File: src/rtl/display_scan_controller_if.sv
// Bundles the display controller's control, load handshake and display-drive signals.
// The master side drives value/control inputs; the slave side is the scan controller.
interface display_scan_controller_if;
  logic        enable;
  logic [15:0] digits_in;
  logic        load;
  logic        load_ack;
  logic        lz_blank;
  logic [3:0]  displays;
  logic [6:0]  segments;
  logic        frame_done;

  modport master (
    output enable, digits_in, load, lz_blank,
    input  load_ack, displays, segments, frame_done
  );

  modport slave (
    input  enable, digits_in, load, lz_blank,
    output load_ack, displays, segments, frame_done
  );
endinterface

File: src/rtl/display_scan_controller.sv
// Four-digit multiplexed 7-segment scanner with blanking dead time, leading-zero
// suppression and a pending/shadow value pair that only swaps at frame boundaries.
module display_scan_controller #(
  parameter int PRESCALE     = 50000,
  parameter int BLANK_CYCLES = 16
) (
  input  logic                       clk,
  input  logic                       reset,
  display_scan_controller_if.slave   bus
);
  localparam int CW = (PRESCALE > 2) ? $clog2(PRESCALE) : 1;

  typedef enum logic [1:0] {IDLE, BLANK, SHOW} state_t;

  state_t        state_reg;
  logic [CW-1:0] count_reg;
  logic [1:0]    idx_reg;
  logic [15:0]   shadow_reg;
  logic [15:0]   pending_reg;
  logic          pending_valid_reg;
  logic          load_ack_reg;
  logic          frame_done_reg;
  logic [3:0]    displays_reg;
  logic [6:0]    segments_reg;

  logic [3:1]    lead_zero;
  logic [3:0]    suppress;
  logic [3:0]    cur_nibble;
  logic          blank_end;
  logic          slot_end;

  function automatic logic [6:0] seg_decode(input logic [3:0] n);
    case (n)
      4'd0:    seg_decode = 7'h3F;
      4'd1:    seg_decode = 7'h06;
      4'd2:    seg_decode = 7'h5B;
      4'd3:    seg_decode = 7'h4F;
      4'd4:    seg_decode = 7'h66;
      4'd5:    seg_decode = 7'h6D;
      4'd6:    seg_decode = 7'h7D;
      4'd7:    seg_decode = 7'h07;
      4'd8:    seg_decode = 7'h7F;
      4'd9:    seg_decode = 7'h6F;
      default: seg_decode = 7'h40;
    endcase
  endfunction

  // lead_zero[k]: nibbles k..3 of the shadow value are all zero
  assign lead_zero[3] = (shadow_reg[15:12] == 4'd0);
  generate
    for (genvar gi = 1; gi < 3; gi++) begin : g_lead_zero
      assign lead_zero[gi] = lead_zero[gi+1] && (shadow_reg[gi*4 +: 4] == 4'd0);
    end
  endgenerate

  assign suppress   = {lead_zero[3:1], 1'b0} & {4{bus.lz_blank}};
  assign cur_nibble = shadow_reg[{idx_reg, 2'b00} +: 4];
  assign blank_end  = (count_reg == CW'(BLANK_CYCLES - 1));
  assign slot_end   = (count_reg == CW'(PRESCALE - 1));

  always_ff @(posedge clk or posedge reset) begin
    if (reset) begin
      state_reg         <= IDLE;
      count_reg         <= '0;
      idx_reg           <= '0;
      shadow_reg        <= '0;
      pending_reg       <= '0;
      pending_valid_reg <= 1'b0;
      load_ack_reg      <= 1'b0;
      frame_done_reg    <= 1'b0;
      displays_reg      <= '0;
      segments_reg      <= '0;
    end else begin
      load_ack_reg   <= 1'b0;
      frame_done_reg <= 1'b0;
      displays_reg   <= '0;
      segments_reg   <= '0;

      // Capture looks at pending_valid before any transfer on this edge, so a
      // request colliding with a transfer is taken one edge later.
      if (bus.load && !pending_valid_reg) begin
        pending_reg       <= bus.digits_in;
        pending_valid_reg <= 1'b1;
        load_ack_reg      <= 1'b1;
      end

      case (state_reg)
        IDLE: begin
          if (pending_valid_reg) begin
            shadow_reg        <= pending_reg;
            pending_valid_reg <= 1'b0;
          end
          idx_reg   <= '0;
          count_reg <= '0;
          if (bus.enable) state_reg <= BLANK;
        end

        BLANK: begin
          count_reg <= count_reg + CW'(1);
          if (blank_end) begin
            state_reg <= SHOW;
            if (!suppress[idx_reg]) begin
              displays_reg <= 4'b0001 << idx_reg;
              segments_reg <= seg_decode(cur_nibble);
            end
          end
        end

        SHOW: begin
          if (slot_end) begin
            count_reg <= '0;
            if (idx_reg == 2'd3) begin
              frame_done_reg <= 1'b1;
              if (pending_valid_reg) begin
                shadow_reg        <= pending_reg;
                pending_valid_reg <= 1'b0;
              end
              idx_reg   <= '0;
              state_reg <= bus.enable ? BLANK : IDLE;
            end else begin
              idx_reg   <= idx_reg + 2'd1;
              state_reg <= BLANK;
            end
          end else begin
            count_reg <= count_reg + CW'(1);
            if (!suppress[idx_reg]) begin
              displays_reg <= 4'b0001 << idx_reg;
              segments_reg <= seg_decode(cur_nibble);
            end
          end
        end

        default: state_reg <= IDLE;
      endcase
    end
  end

  assign bus.load_ack   = load_ack_reg;
  assign bus.frame_done = frame_done_reg;
  assign bus.displays   = displays_reg;
  assign bus.segments   = segments_reg;
endmodule

File: src/flat_wrapper.sv
// flat-port wrapper written by rule: the top's interface ports become plain ports
module display_scan_controller_flat 
#(
  parameter int PRESCALE     = 50000,
  parameter int BLANK_CYCLES = 16
)
  (clk, reset, bus_enable, bus_digits_in, bus_load, bus_lz_blank, bus_load_ack, bus_displays, bus_segments, bus_frame_done);
  display_scan_controller_if bus_i ();
  input  logic clk;
  input  logic reset;
  input wire logic [$bits(bus_i.enable)-1:0] bus_enable;
  input wire logic [$bits(bus_i.digits_in)-1:0] bus_digits_in;
  input wire logic [$bits(bus_i.load)-1:0] bus_load;
  input wire logic [$bits(bus_i.lz_blank)-1:0] bus_lz_blank;
  output wire logic [$bits(bus_i.load_ack)-1:0] bus_load_ack;
  output wire logic [$bits(bus_i.displays)-1:0] bus_displays;
  output wire logic [$bits(bus_i.segments)-1:0] bus_segments;
  output wire logic [$bits(bus_i.frame_done)-1:0] bus_frame_done;
  assign bus_i.enable = bus_enable;
  assign bus_i.digits_in = bus_digits_in;
  assign bus_i.load = bus_load;
  assign bus_i.lz_blank = bus_lz_blank;
  assign bus_load_ack = bus_i.load_ack;
  assign bus_displays = bus_i.displays;
  assign bus_segments = bus_i.segments;
  assign bus_frame_done = bus_i.frame_done;
  display_scan_controller #(.PRESCALE(PRESCALE), .BLANK_CYCLES(BLANK_CYCLES)) u_core (.clk(clk), .reset(reset), .bus(bus_i));
endmodule
File: config.mk
export PLATFORM = asap7
export DESIGN_NAME = display_scan_controller_flat
export DESIGN_NICKNAME = d
export VERILOG_FILES = /design/src/rtl/display_scan_controller_if.sv /design/src/rtl/display_scan_controller.sv /design/src/flat_wrapper.sv
export SDC_FILE = /design/constraint.sdc
export NUM_CORES = 1
export LEC_CHECK = 0
export ABC_CLOCK_PERIOD_IN_PS = 200
export BUFFER_PORTS_ARGS = -buffer_cell BUFx3_ASAP7_75t_R
export CAP_MARGIN = 20
export CORE_MARGIN = 2.5
export CORE_UTILIZATION = 45
export CORNER = BC
export CTS_CLUSTER_SIZE = 40
export DETAILED_ROUTE_END_ITERATION = 12
export GPL_ROUTABILITY_DRIVEN = 0
export PLACE_DENSITY = 0.64
export SLEW_MARGIN = 20
export SYNTH_ARGS = -nofsm -noshare
export SYNTH_HDL_FRONTEND = slang
export SYNTH_SLANG_ARGS = --single-unit
export TNS_END_PERCENT = 50
File: constraint.sdc
# times in ps, capacitances in fF
create_clock -name clk -period 200 [get_ports clk]
set_input_delay 40 -clock clk [delete_from_list [all_inputs] [get_ports clk]]
set_output_delay 40 -clock clk [all_outputs]
set_load 5 [all_outputs]
==> results of run 1 <==
-- cell families after synthesis --
logic type / after synthesis / synth area share [%]
AOI/OAI and AO/OA: 96 / 22.81
buffers and inverters: 52 / 5.588
adders and majority gates: 1 / 0.2540
and+or+nand+nor: 117 / 21.59
other: 1 / 0.08467
xor gates and xnor gates: 4 / 1.242
DFF: 66 / 48.43
-- where the power goes --
| group | switching [mW] | leakage (nW) | internal [mW] |
|---|---|---|---|
| combinational | 0.0325 | 29.8 | 0.0319 |
| clock | 0.208 | 1.15 | 0.131 |
| sequential | 0.0114 | 7.34 | 0.355 |
| total | 0.252 | 38.3 | 0.518 |
-- cell type report --
class | instances | area, um^2
Tie cell | 66 | 2.887
Clock buffer | 9 | 0.9185
Inverter | 36 | 1.589
Clock inverter | 7 | 0.8311
Tap cell | 76 | 2.216
Fill cell | 618 | 44.08
Timing Repair Buffer | 82 | 7.742
Multi-Input combinational cell | 219 | 23.87
Sequential cell | 66 | 25.02
-- stage by stage --
step,setup slack [ps],area (um^2),total power [mW],TNS (ps),std cells
floorplan,-22.35,54.50,0.4228,-342.5,402
global placement,-8.737,62.39,0.4399,-117.5,539
detailed placement,-12.33,62.39,0.4404,-203.1,539
CTS,-10.99,64.79,0.7745,-255.7,560
global route,-19.53,65.07,0.7979,-510.6,561
finish,-11.66,65.07,0.7702,-267.7,561
-- synthesized netlist by cell type --
cell type / number
DFFASRHQNx1: 66
INVx1: 36
NAND2x1: 32
OA21x2: 25
AND4x1: 22
AOI21x1: 17
AND2x2: 15
BUFx2: 14
AO21x1: 12
OR4x1: 11
NOR2x1: 10
OA211x2: 8
OAI21x1: 8
AND3x1: 7
AOI22x1: 7
OR2x2: 7
AO211x2: 6
OR3x1: 6
AO32x1: 4
AOI211x1: 4
XOR2x2: 3
AND5x1: 2
AO221x1: 2
BUFx6f: 2
OR5x1: 2
AO22x1: 1
MAJx2: 1
NAND3x2: 1
NOR3x1: 1
OA222x2: 1
OAI22x1: 1
OR5x2: 1
TIEHIx1: 1
XNOR2x2: 1
-- worst max-delay path, cell delays in order (launching register included) --
cell         delay (ps)
DFFASRHQNx1          45
OR4x1                36
OR5x2                42
OAI21x1              25
BUFx6f               22
AND4x1               26
AOI21x1               8
-- worst paths after layout --
path / start / cells past startpoint / end / slack, ps
max: u_core.count_reg[2] / 6 / u_core.shadow_reg[2] / -12
min: bus_digits_in[2] / 2 / u_core.pending_reg[2] / 3
max reg2reg: u_core.count_reg[2] / 6 / u_core.shadow_reg[2] / -12
min reg2reg: u_core.shadow_reg[0] / 1 / u_core.shadow_reg[0] / 40
max in group asynchronous: reset / 4 / u_core.bus.segments[6] / 141
min in group asynchronous: reset / 3 / u_core.count_reg[0] / 8
-- repair_timing --
item | in CTS | in global routing
endpoints found under the hold margin | 9 | 0
setup endpoints to repair | 28 | 40
gates cloned | 0 | 1
hold buffers | 1 | 0
setup buffers | 4 | 0
pin swaps | 10 | 3
gates resized for setup | 2 | 4
-- cell usage in the layout, fill, tap and decap left out, types with 8 or more instances in the layout --
master       netlist  routed
NAND2x1           32      32
AND4x1            22      22
NOR2x1            10       9
OR4x1             11      11
AND2x2            15      15
AOI21x1           17      17
OA21x2            25      26
AO21x1            12      12
INVx1             36      35
TIEHIx1            1      66
OA211x2            8       8
BUFx3              0      71
BUFx4              0       9
BUFx6f             2      10
OAI21x1            8       8
DFFASRHQNx1       66      66
-- layer usage --
metal / global-route usage (%) / part of all wire, %
M4: 2.355 / 9.9
M5: 1.490 / 2.0
M7: 0 / 0
M6: 0 / 0
M2: 11.59 / 42
M3: 8.871 / 46
==> summary.md, run 1 <==
| Metric | Value |
|---|---|
| Status | `finished with violations` |
| Failing checks | `negative setup slack` |
| Ratio of final minimum period to clock period | `105.8%` |
| H-tree depth | `3` |
| Arrival time at the worst endpoint | `254 ps` |
| Yosys top cell area share | `48.43%` |
| # DRC | `0` |
| Worst VDD drop | `0.004022 V` |
| Number of max-cap violations | `0` |
| CP Launch Type | `flop` |
| Starting DRT DRC Count | `73` |
| Wire length on M3 | `454 um` |
| Via Count | `3615` |
| Vias/cell | `6.444` |
| Total leakage power | `38.28 nW` |
| Root Buffer | `BUFx4` |
| Number of port buffers | `33` |
| Core area | `109.1 um^2` |
| Worst slew pin tran | `74.70 ps` |
| Clock slew at reported path FFs | `19 ps` |
| RSZ-0062 raised after global routing | `true` |
| Fin Hold WS | `3.499 ps` |
| Area Growth Syn to Fin | `25.97%` |
| CP endpoint kind | `flop` |
| Layout cell share with drive strength beyond 1 | `35.05%` |
| Drt wl/cell | `1.766 um` |
| Hold Vio Cnt, Final | `0` |
| Unique masters post-synth | `34` |
| Pwr per Cell Area | `11840 mW/mm^2` |
| Site Rows | `38` |
| CP required | `243 ps` |
| Largest net degree at the start of global routing | `38` |
| Seq/Total Area, Yosys | `48.43%` |
| Critical path class | `reg -> reg` |
| ANT nets after route | `0` |
| Worst slew margin | `76.66%` |
| 1st-pass router iterations | `3` |
| Register bit count reported by yosys | `66` |
| Worst skew pair latency | `47 ps` |
| Chip width | `15.71 um` |
| Overflow after GRT | `0` |
| Area of the die | `246.9 um^2` |
| Largest area contributor in the netlist | `DFFASRHQNx1` |
| Initial core utilization | `47.33%` |
| Min-Delay Path Class | `in -> reg` |
| HPWL after detailed placement | `746.4 um` |
| Synth warn | `1` |
| Vias in the first global route | `3299` |
| Total wire length | `991 um` |
| Die Span Y | `15.71 um` |
| Worst-path fanout max | `12` |
| Final worst slack | `-11.66 ps` |
| M4 WL | `98 um` |
| Total CTS buffers | `9` |
| Max Root-Sink Buffers | `2` |
| Clk_skew | `2.587 ps` |
| WL M2 | `417 um` |
| Nets@finish | `501` |
| CTS tree | `built` |
| First-pass GRT wire length | `1.599 mm` |
| # IOs | `34` |
| Syn Std Cell Area | `51.66 um^2` |
| Sinks on Clock Net | `66` |
| Final Max Tran Viols | `0` |
| GRT Overall Usage | `4.945%` |
| Fmax | `4725 MHz` |
| # setup viols final | `36` |
| Syn Area/Cell | `0.1533 um^2` |
| Synth area leaders | `DFFASRHQNx1 (48%), NAND2x1 (5.4%), OA21x2 (4.9%)` |
| Min Tclk post-route | `211.7 ps` |
| Number of diodes | `0` |
| Syn Inst Count | `337` |
| Fin util | `59.62%` |
(Power assumes the default switching activity.)
==> inputs of run 2 (changes only) <==
--- a/config.mk
+++ b/config.mk
@@ -15,6 +15,7 @@
 export DETAILED_ROUTE_END_ITERATION = 12
 export GPL_ROUTABILITY_DRIVEN = 0
 export PLACE_DENSITY = 0.64
+export SKIP_LAST_GASP = 1
 export SLEW_MARGIN = 20
 export SYNTH_ARGS = -nofsm -noshare
 export SYNTH_HDL_FRONTEND = slang
==> summary.md, run 2 (synthesis gave the netlist of run 1 again) <==
| Metric | Value |
|---|---|
| Number of max-cap violations | `0` |
| Failing checks | `negative setup slack` |
| Area of the die | `246.9 um^2` |
| Number of diodes | `0` |
| Sinks on Clock Net | `66` |
| Filler cells | `614` |
| ANT nets after route | `0` |
| Clock slew at reported path FFs | `19 ps` |
| # DRC | `0` |
| GRT Overall Usage | `4.934%` |
| CP Launch Type | `flop` |
| # setup viols final | `35` |
| Largest net degree at the start of global routing | `38` |
| Commonest cells after routing, fill and taps aside | `BUFx3 (74), DFFASRHQNx1 (66), TIEHIx1 (66)` |
| Setup TNS | `-271.3 ps` |
| Layout cell share with drive strength beyond 1 | `35.05%` |
| First-pass GRT wire length | `1.594 mm` |
| Die Span Y | `15.71 um` |
| Critical Path Start | `u_core.count_reg[2]` |
| Starting DRT DRC Count | `95` |
| End of the critical path | `u_core.shadow_reg[11]` |
| Worst slew pin tran | `74.67 ps` |
| Total wire length | `987 um` |
| Reg2reg path depth | `6` |
| FF-to-FF setup slack | `-11 ps` |
| Site Rows | `38` |
| Fin Hold WS | `3.561 ps` |
| Multi-input logic area | `23.87 um^2` |
| Number of port buffers | `33` |
| Critical path class | `reg -> reg` |
| Min Tclk post-route | `211.3 ps` |
| Overflow after GRT | `0` |
| Root Buffer | `BUFx4` |
| Placed cells | `539` |
| Register Area | `25.02 um^2` |
| Worst slew margin | `76.66%` |
| Worst skew pair latency | `47 ps` |
| Worst-path fanout max | `12` |
| Min-Delay Path Class | `in -> reg` |
| Initial core utilization | `47.33%` |
| # IOs | `34` |
| Total leakage power | `37.85 nW` |
| Via Count | `3574` |
| Clk_skew | `2.791 ps` |
| Vias in the first global route | `3285` |
| Commonest non-fill, non-tap cell in the layout | `BUFx3` |
| Vias/cell | `6.371` |
| H-tree depth | `3` |
| Core area | `109.1 um^2` |
| Arrival time at the worst endpoint | `253 ps` |
| Chip width | `15.71 um` |
| CP endpoint kind | `flop` |
| Area Growth Syn to Fin | `25.63%` |
| Worst VDD drop | `0.003989 V` |
| Total CTS buffers | `9` |
| Layout Cells excl Fill | `561` |
| Max Root-Sink Buffers | `2` |
| Nets@finish | `501` |
| RSZ-0062 raised after global routing | `true` |
| HPWL after detailed placement | `746.4 um` |
| Final worst slack | `-11.29 ps` |
| Crit Reg-Reg Endpoint | `u_core.shadow_reg[11]` |
| 1st-pass router iterations | `3` |
| Hold Vio Cnt, Final | `0` |
| Ratio of final minimum period to clock period | `105.6%` |
| Final Max Tran Viols | `0` |
| Worst r2r src | `u_core.count_reg[2]` |
| CP required | `242 ps` |
| Dpl ws | `-12.33 ps` |
| Pwr per Cell Area | `11860 mW/mm^2` |
| Fmax | `4733 MHz` |
| CTS tree | `built` |
| Drt wl/cell | `1.759 um` |
| Status | `finished with violations` |
run 2: cell count changes in the layout (fill, tap and decap cells not counted):
cell	previous run	this run
BUFx3	71	74
BUFx6f	10	7
run 2: power breakdown:
group	switching, mW	total [mW]	internal, mW
combinational	0.0325	0.0645	0.0319
sequential	0.0114	0.366	0.355
clock	0.207	0.338	0.131
run 2: repair_timing:
| action | CTS | global route |
|---|---|---|
| hold buffers | 1 | 0 |
| hold endpoints to repair | 9 | 0 |
| setup buffers | 4 | 0 |
| gates resized for setup | 0 | 1 |
| pin swaps | 3 | 1 |
| endpoints found under the setup margin | 28 | 39 |
| cloned | 0 | 1 |
run 2: how the worst min path moves through the flow:
stage,start,endpoint,slack (ps),cells after the start
final,bus_digits_in[2],u_core.pending_reg[2],4,2
after global routing,bus_digits_in[2],u_core.pending_reg[2],0.4,2
after CTS,bus_digits_in[2],u_core.pending_reg[2],3,2
after detailed placement,u_core.shadow_reg[0],u_core.shadow_reg[0],40,1
after global placement,u_core.shadow_reg[2],u_core.shadow_reg[2],39,1
after floorplan,u_core.shadow_reg[0],u_core.shadow_reg[0],38,1
run 2: area by class of cell:
type	instances	share of cell area [%]
Sequential cell	66	38.55
Clock inverter	7	1.281
Multi-Input combinational cell	219	36.78
Tie cell	66	4.448
Tap cell	76	3.415
Inverter	36	2.449
Timing Repair Buffer	82	11.66
Clock buffer	9	1.415
run 2: metal layers:
layer	vias to the layer above	GRT usage [%]	share of wire, %	wire length, um
M7	-	0	0	0
M6	0	0	0	0
M5	0	1.490	1.9	19
M4	22	2.244	9.5	94
M3	145	8.847	46	454
M2	1990	11.66	42	419
M1	1417	-	-	-
run 2: critical path: stages (launching register included):
cell and delay, ps:
DFFASRHQNx1 45, OR4x1 36, OR5x2 42, OAI21x1 25
BUFx6f 22, AND4x1 25, AOI21x1 8
run 2: through the flow:
step	total power [mW]	instance area, um^2	util [%]
2_1_floorplan	0.4228	54.50	-
3_3_place_gp	0.4399	62.39	57.16
3_5_place_dp	0.4404	62.39	57.16
4_1_cts	0.7745	64.74	59.31
5_1_grt	0.7979	64.90	59.46
6_report	0.7694	64.90	59.46
==> inputs of run 3 (changes only) <==
--- a/config.mk
+++ b/config.mk
@@ -5,6 +5,7 @@
 export SDC_FILE = /design/constraint.sdc
 export NUM_CORES = 1
 export LEC_CHECK = 0
+export ABC_AREA = 1
 export ABC_CLOCK_PERIOD_IN_PS = 200
 export BUFFER_PORTS_ARGS = -buffer_cell BUFx3_ASAP7_75t_R
 export CAP_MARGIN = 20
==> summary.md, run 3 <==
| Metric | Value |
|---|---|
| Status | `completed` |
| Worst-path fanout max | `6` |
| Syn Area/Cell | `0.1402 um^2` |
| Critical path class | `reg -> reg` |
| Slowest stage delay, CP | `44 ps` |
| H-tree depth | `3` |
| Clock slew at reported path FFs | `17 ps` |
| Compound-Gate Fraction of Synth Area | `14.91%` |
| Ratio of final minimum period to clock period | `99.43%` |
| Starting DRT DRC Count | `42` |
| Filler cells | `694` |
| GRT Overall Usage | `4.539%` |
| First-pass GRT wire length | `1.556 mm` |
| Fmax | `5028 MHz` |
| Placed cells | `601` |
| CP required | `233 ps` |
| Worst path slowest cell | `DFFASRHQNx1` |
| CP Launch Type | `flop` |
| Total leakage power | `35.86 nW` |
| Crit path buf inv count | `3` |
| Site Rows | `40` |
| Min-Delay Path Class | `in -> reg` |
| Cell with the most instances after synthesis | `INVx1` |
| Fin util | `57.55%` |
| Unique masters post-synth | `31` |
| Yosys top cell area share | `44.18%` |
| Multi-input logic area | `26.99 um^2` |
| # IOs | `34` |
| # DRC | `0` |
| Final worst slack | `1.130 ps` |
| Worst-path cell chain | `BUFx6f, BUFx3, NOR2x1, NOR2x1, NAND2x1, NAND2x1, INVx1, OAI21x1, XOR2x2, NOR2x1` |
| Commonest cells in the netlist | `INVx1 (72), DFFASRHQNx1 (66), NOR2x1 (61)` |
| Final instance area | `69.47 um^2` |
| CP top delay family | `simple AND/OR/NAND/NOR gates` |
| ANT nets after route | `0` |
| Commonest cells after routing, fill and taps aside | `INVx1 (69), DFFASRHQNx1 (66), TIEHIx1 (66)` |
| Vias/cell | `5.659` |
| Register Area | `25.02 um^2` |
| CP endpoint kind | `flop` |
| RSZ-0062 raised after global routing | `true` |
| Min Tclk post-route | `198.9 ps` |
| Post-synthesis xor/xnor area fraction | `2.549%` |
| Area of the die | `263.0 um^2` |
| Power Total | `2.129 mW` |
| Adder-Cell Fraction of Synth Area | `0%` |
| Worst slew pin tran | `111.3 ps` |
| # setup viols final | `0` |
| CTS tree | `built` |
| Final Max Tran Viols | `0` |
| Die Span Y | `16.22 um` |
| Initial core utilization | `46.91%` |
| Core area | `120.7 um^2` |
| Largest net degree at the start of global routing | `67` |
| Pwr per Cell Area | `30640 mW/mm^2` |
| Clk_skew | `2.793 ps` |
| Layout Cells excl Fill | `625` |
| Hold Vio Cnt, Final | `0` |
| Overflow after GRT | `0` |
| Post-synth ARST share | `100.0%` |
| Arrival time at the worst endpoint | `232 ps` |
| Largest family of logic cells by synthesized area | `simple AND/OR/NAND/NOR gates` |
| Synth warn | `1` |
| 1st-pass router iterations | `4` |
| Syn Std Cell Area | `56.63 um^2` |
| Number of diodes | `0` |
| Total CTS buffers | `9` |
| Max Root-Sink Buffers | `2` |
| Dpl ws | `-11.26 ps` |
| Root Buffer | `BUFx4` |
| Area after DPL | `66.38 um^2` |
| Area Growth Syn to Fin | `22.68%` |
| Setup TNS | `0 ps` |
| Synth area leaders | `DFFASRHQNx1 (44%), NOR2x1 (9.4%), NAND2x1 (7.3%)` |
| Worst VDD drop | `0.01149 V` |
| Number of max-cap violations | `0` |
| Worst skew pair latency | `47 ps` |
| Total wire length | `936 um` |
| Simple logic cell fraction of the synthesized area | `29.76%` |
| Worst slew margin | `65.22%` |
| Post-synth top flop | `DFFASRHQNx1` |
| Layout cell share with drive strength beyond 1 | `24.59%` |
| Nets@finish | `561` |
| Seq/Total Area, Yosys | `44.18%` |
| Number of port buffers | `33` |
| Drt wl/cell | `1.498 um` |
| Sinks on Clock Net | `66` |
| HPWL after detailed placement | `737 um` |
| CP most frequent cell | `NOR2x1` |
| Syn Inst Count | `404` |
| Via Count | `3537` |
| Largest area contributor in the netlist | `DFFASRHQNx1` |
| Fin Hold WS | `3.090 ps` |
| Chip width | `16.22 um` |
| Commonest non-fill, non-tap cell in the layout | `INVx1` |
| Register bit count reported by yosys | `66` |
| Vias in the first global route | `3291` |
## run 3: cell types whose count changed in the layout (fill, tap and decap cells not counted), sizes merged, moves of 7 or more
cell and change:
OA21 -24, OA211 -8, OR2 -7, OAI21 +15, AO21 +13, OR4 -11, AOI21 -11, NOR2 +54
NAND2 +19, NAND3 +21, AND4 -21, INV +39
## run 3: area by class of cell
cell class / count / area share, %
Inverter: 79 / 5.205
Clock buffer: 14 / 2.749
Sequential cell: 66 / 36.01
Tap cell: 80 / 3.358
Timing Repair Buffer: 71 / 9.423
Tie cell: 66 / 4.155
Clock inverter: 2 / 0.2518
Multi-Input combinational cell: 247 / 38.85
## run 3: worst reg2reg max path: stages (launching register included)
cell	delay, ps
DFFASRHQNx1	44
BUFx6f	19
BUFx3	17
NOR2x1	13
NOR2x1	11
NAND2x1	11
NAND2x1	13
INVx1	12
OAI21x1	15
XOR2x2	24
NOR2x1	7
## run 3: where the power goes
part,internal [mW],switching [mW]
combinational,0.387,0.608
sequential,0.601,0.103
clock,0.247,0.183
total,1.23,0.894
## run 3: final timing paths
path                                 startpoint                     end  slack [ps]  depth (start not counted)
max                           u_core.idx_reg[0]  u_core.bus.segments[0]           1                         10
min                            bus_digits_in[9]   u_core.pending_reg[9]           3                          2
max reg2reg                   u_core.idx_reg[0]  u_core.bus.segments[0]           1                         10
min reg2reg                u_core.shadow_reg[7]    u_core.shadow_reg[7]          45                          3
max in group asynchronous                 reset  u_core.bus.segments[2]         152                          3
min in group asynchronous                 reset  u_core.pending_reg[14]          10                          3
## run 3: what timing repair did
| item | in CTS | in global routing |
|---|---|---|
| hold buffers | 0 | 1 |
| endpoints found under the hold margin | 0 | 1 |
| pin swaps | 0 | 7 |
| setup buffers | 1 | 6 |
| gates resized for setup | 1 | 6 |
| endpoints found under the setup margin | 25 | 32 |
## run 3: kinds of logic after synthesis
group,count (synthesis)
buf+inv,90
compound gates,75
xor+xnor,9
simple gates,163
other cells,1
flops,66
## run 3: layer usage
layer	global-route usage (%)	wire (um)	share of wire, %	vias to the layer above
M1	-	-	-	1461
M2	10.09	397	42	1940
M3	8.157	421	45	117
M4	2.351	91	9.7	19
M5	1.802	25	2.7	0
M6	0	0	0	0
M7	0	0	0	-
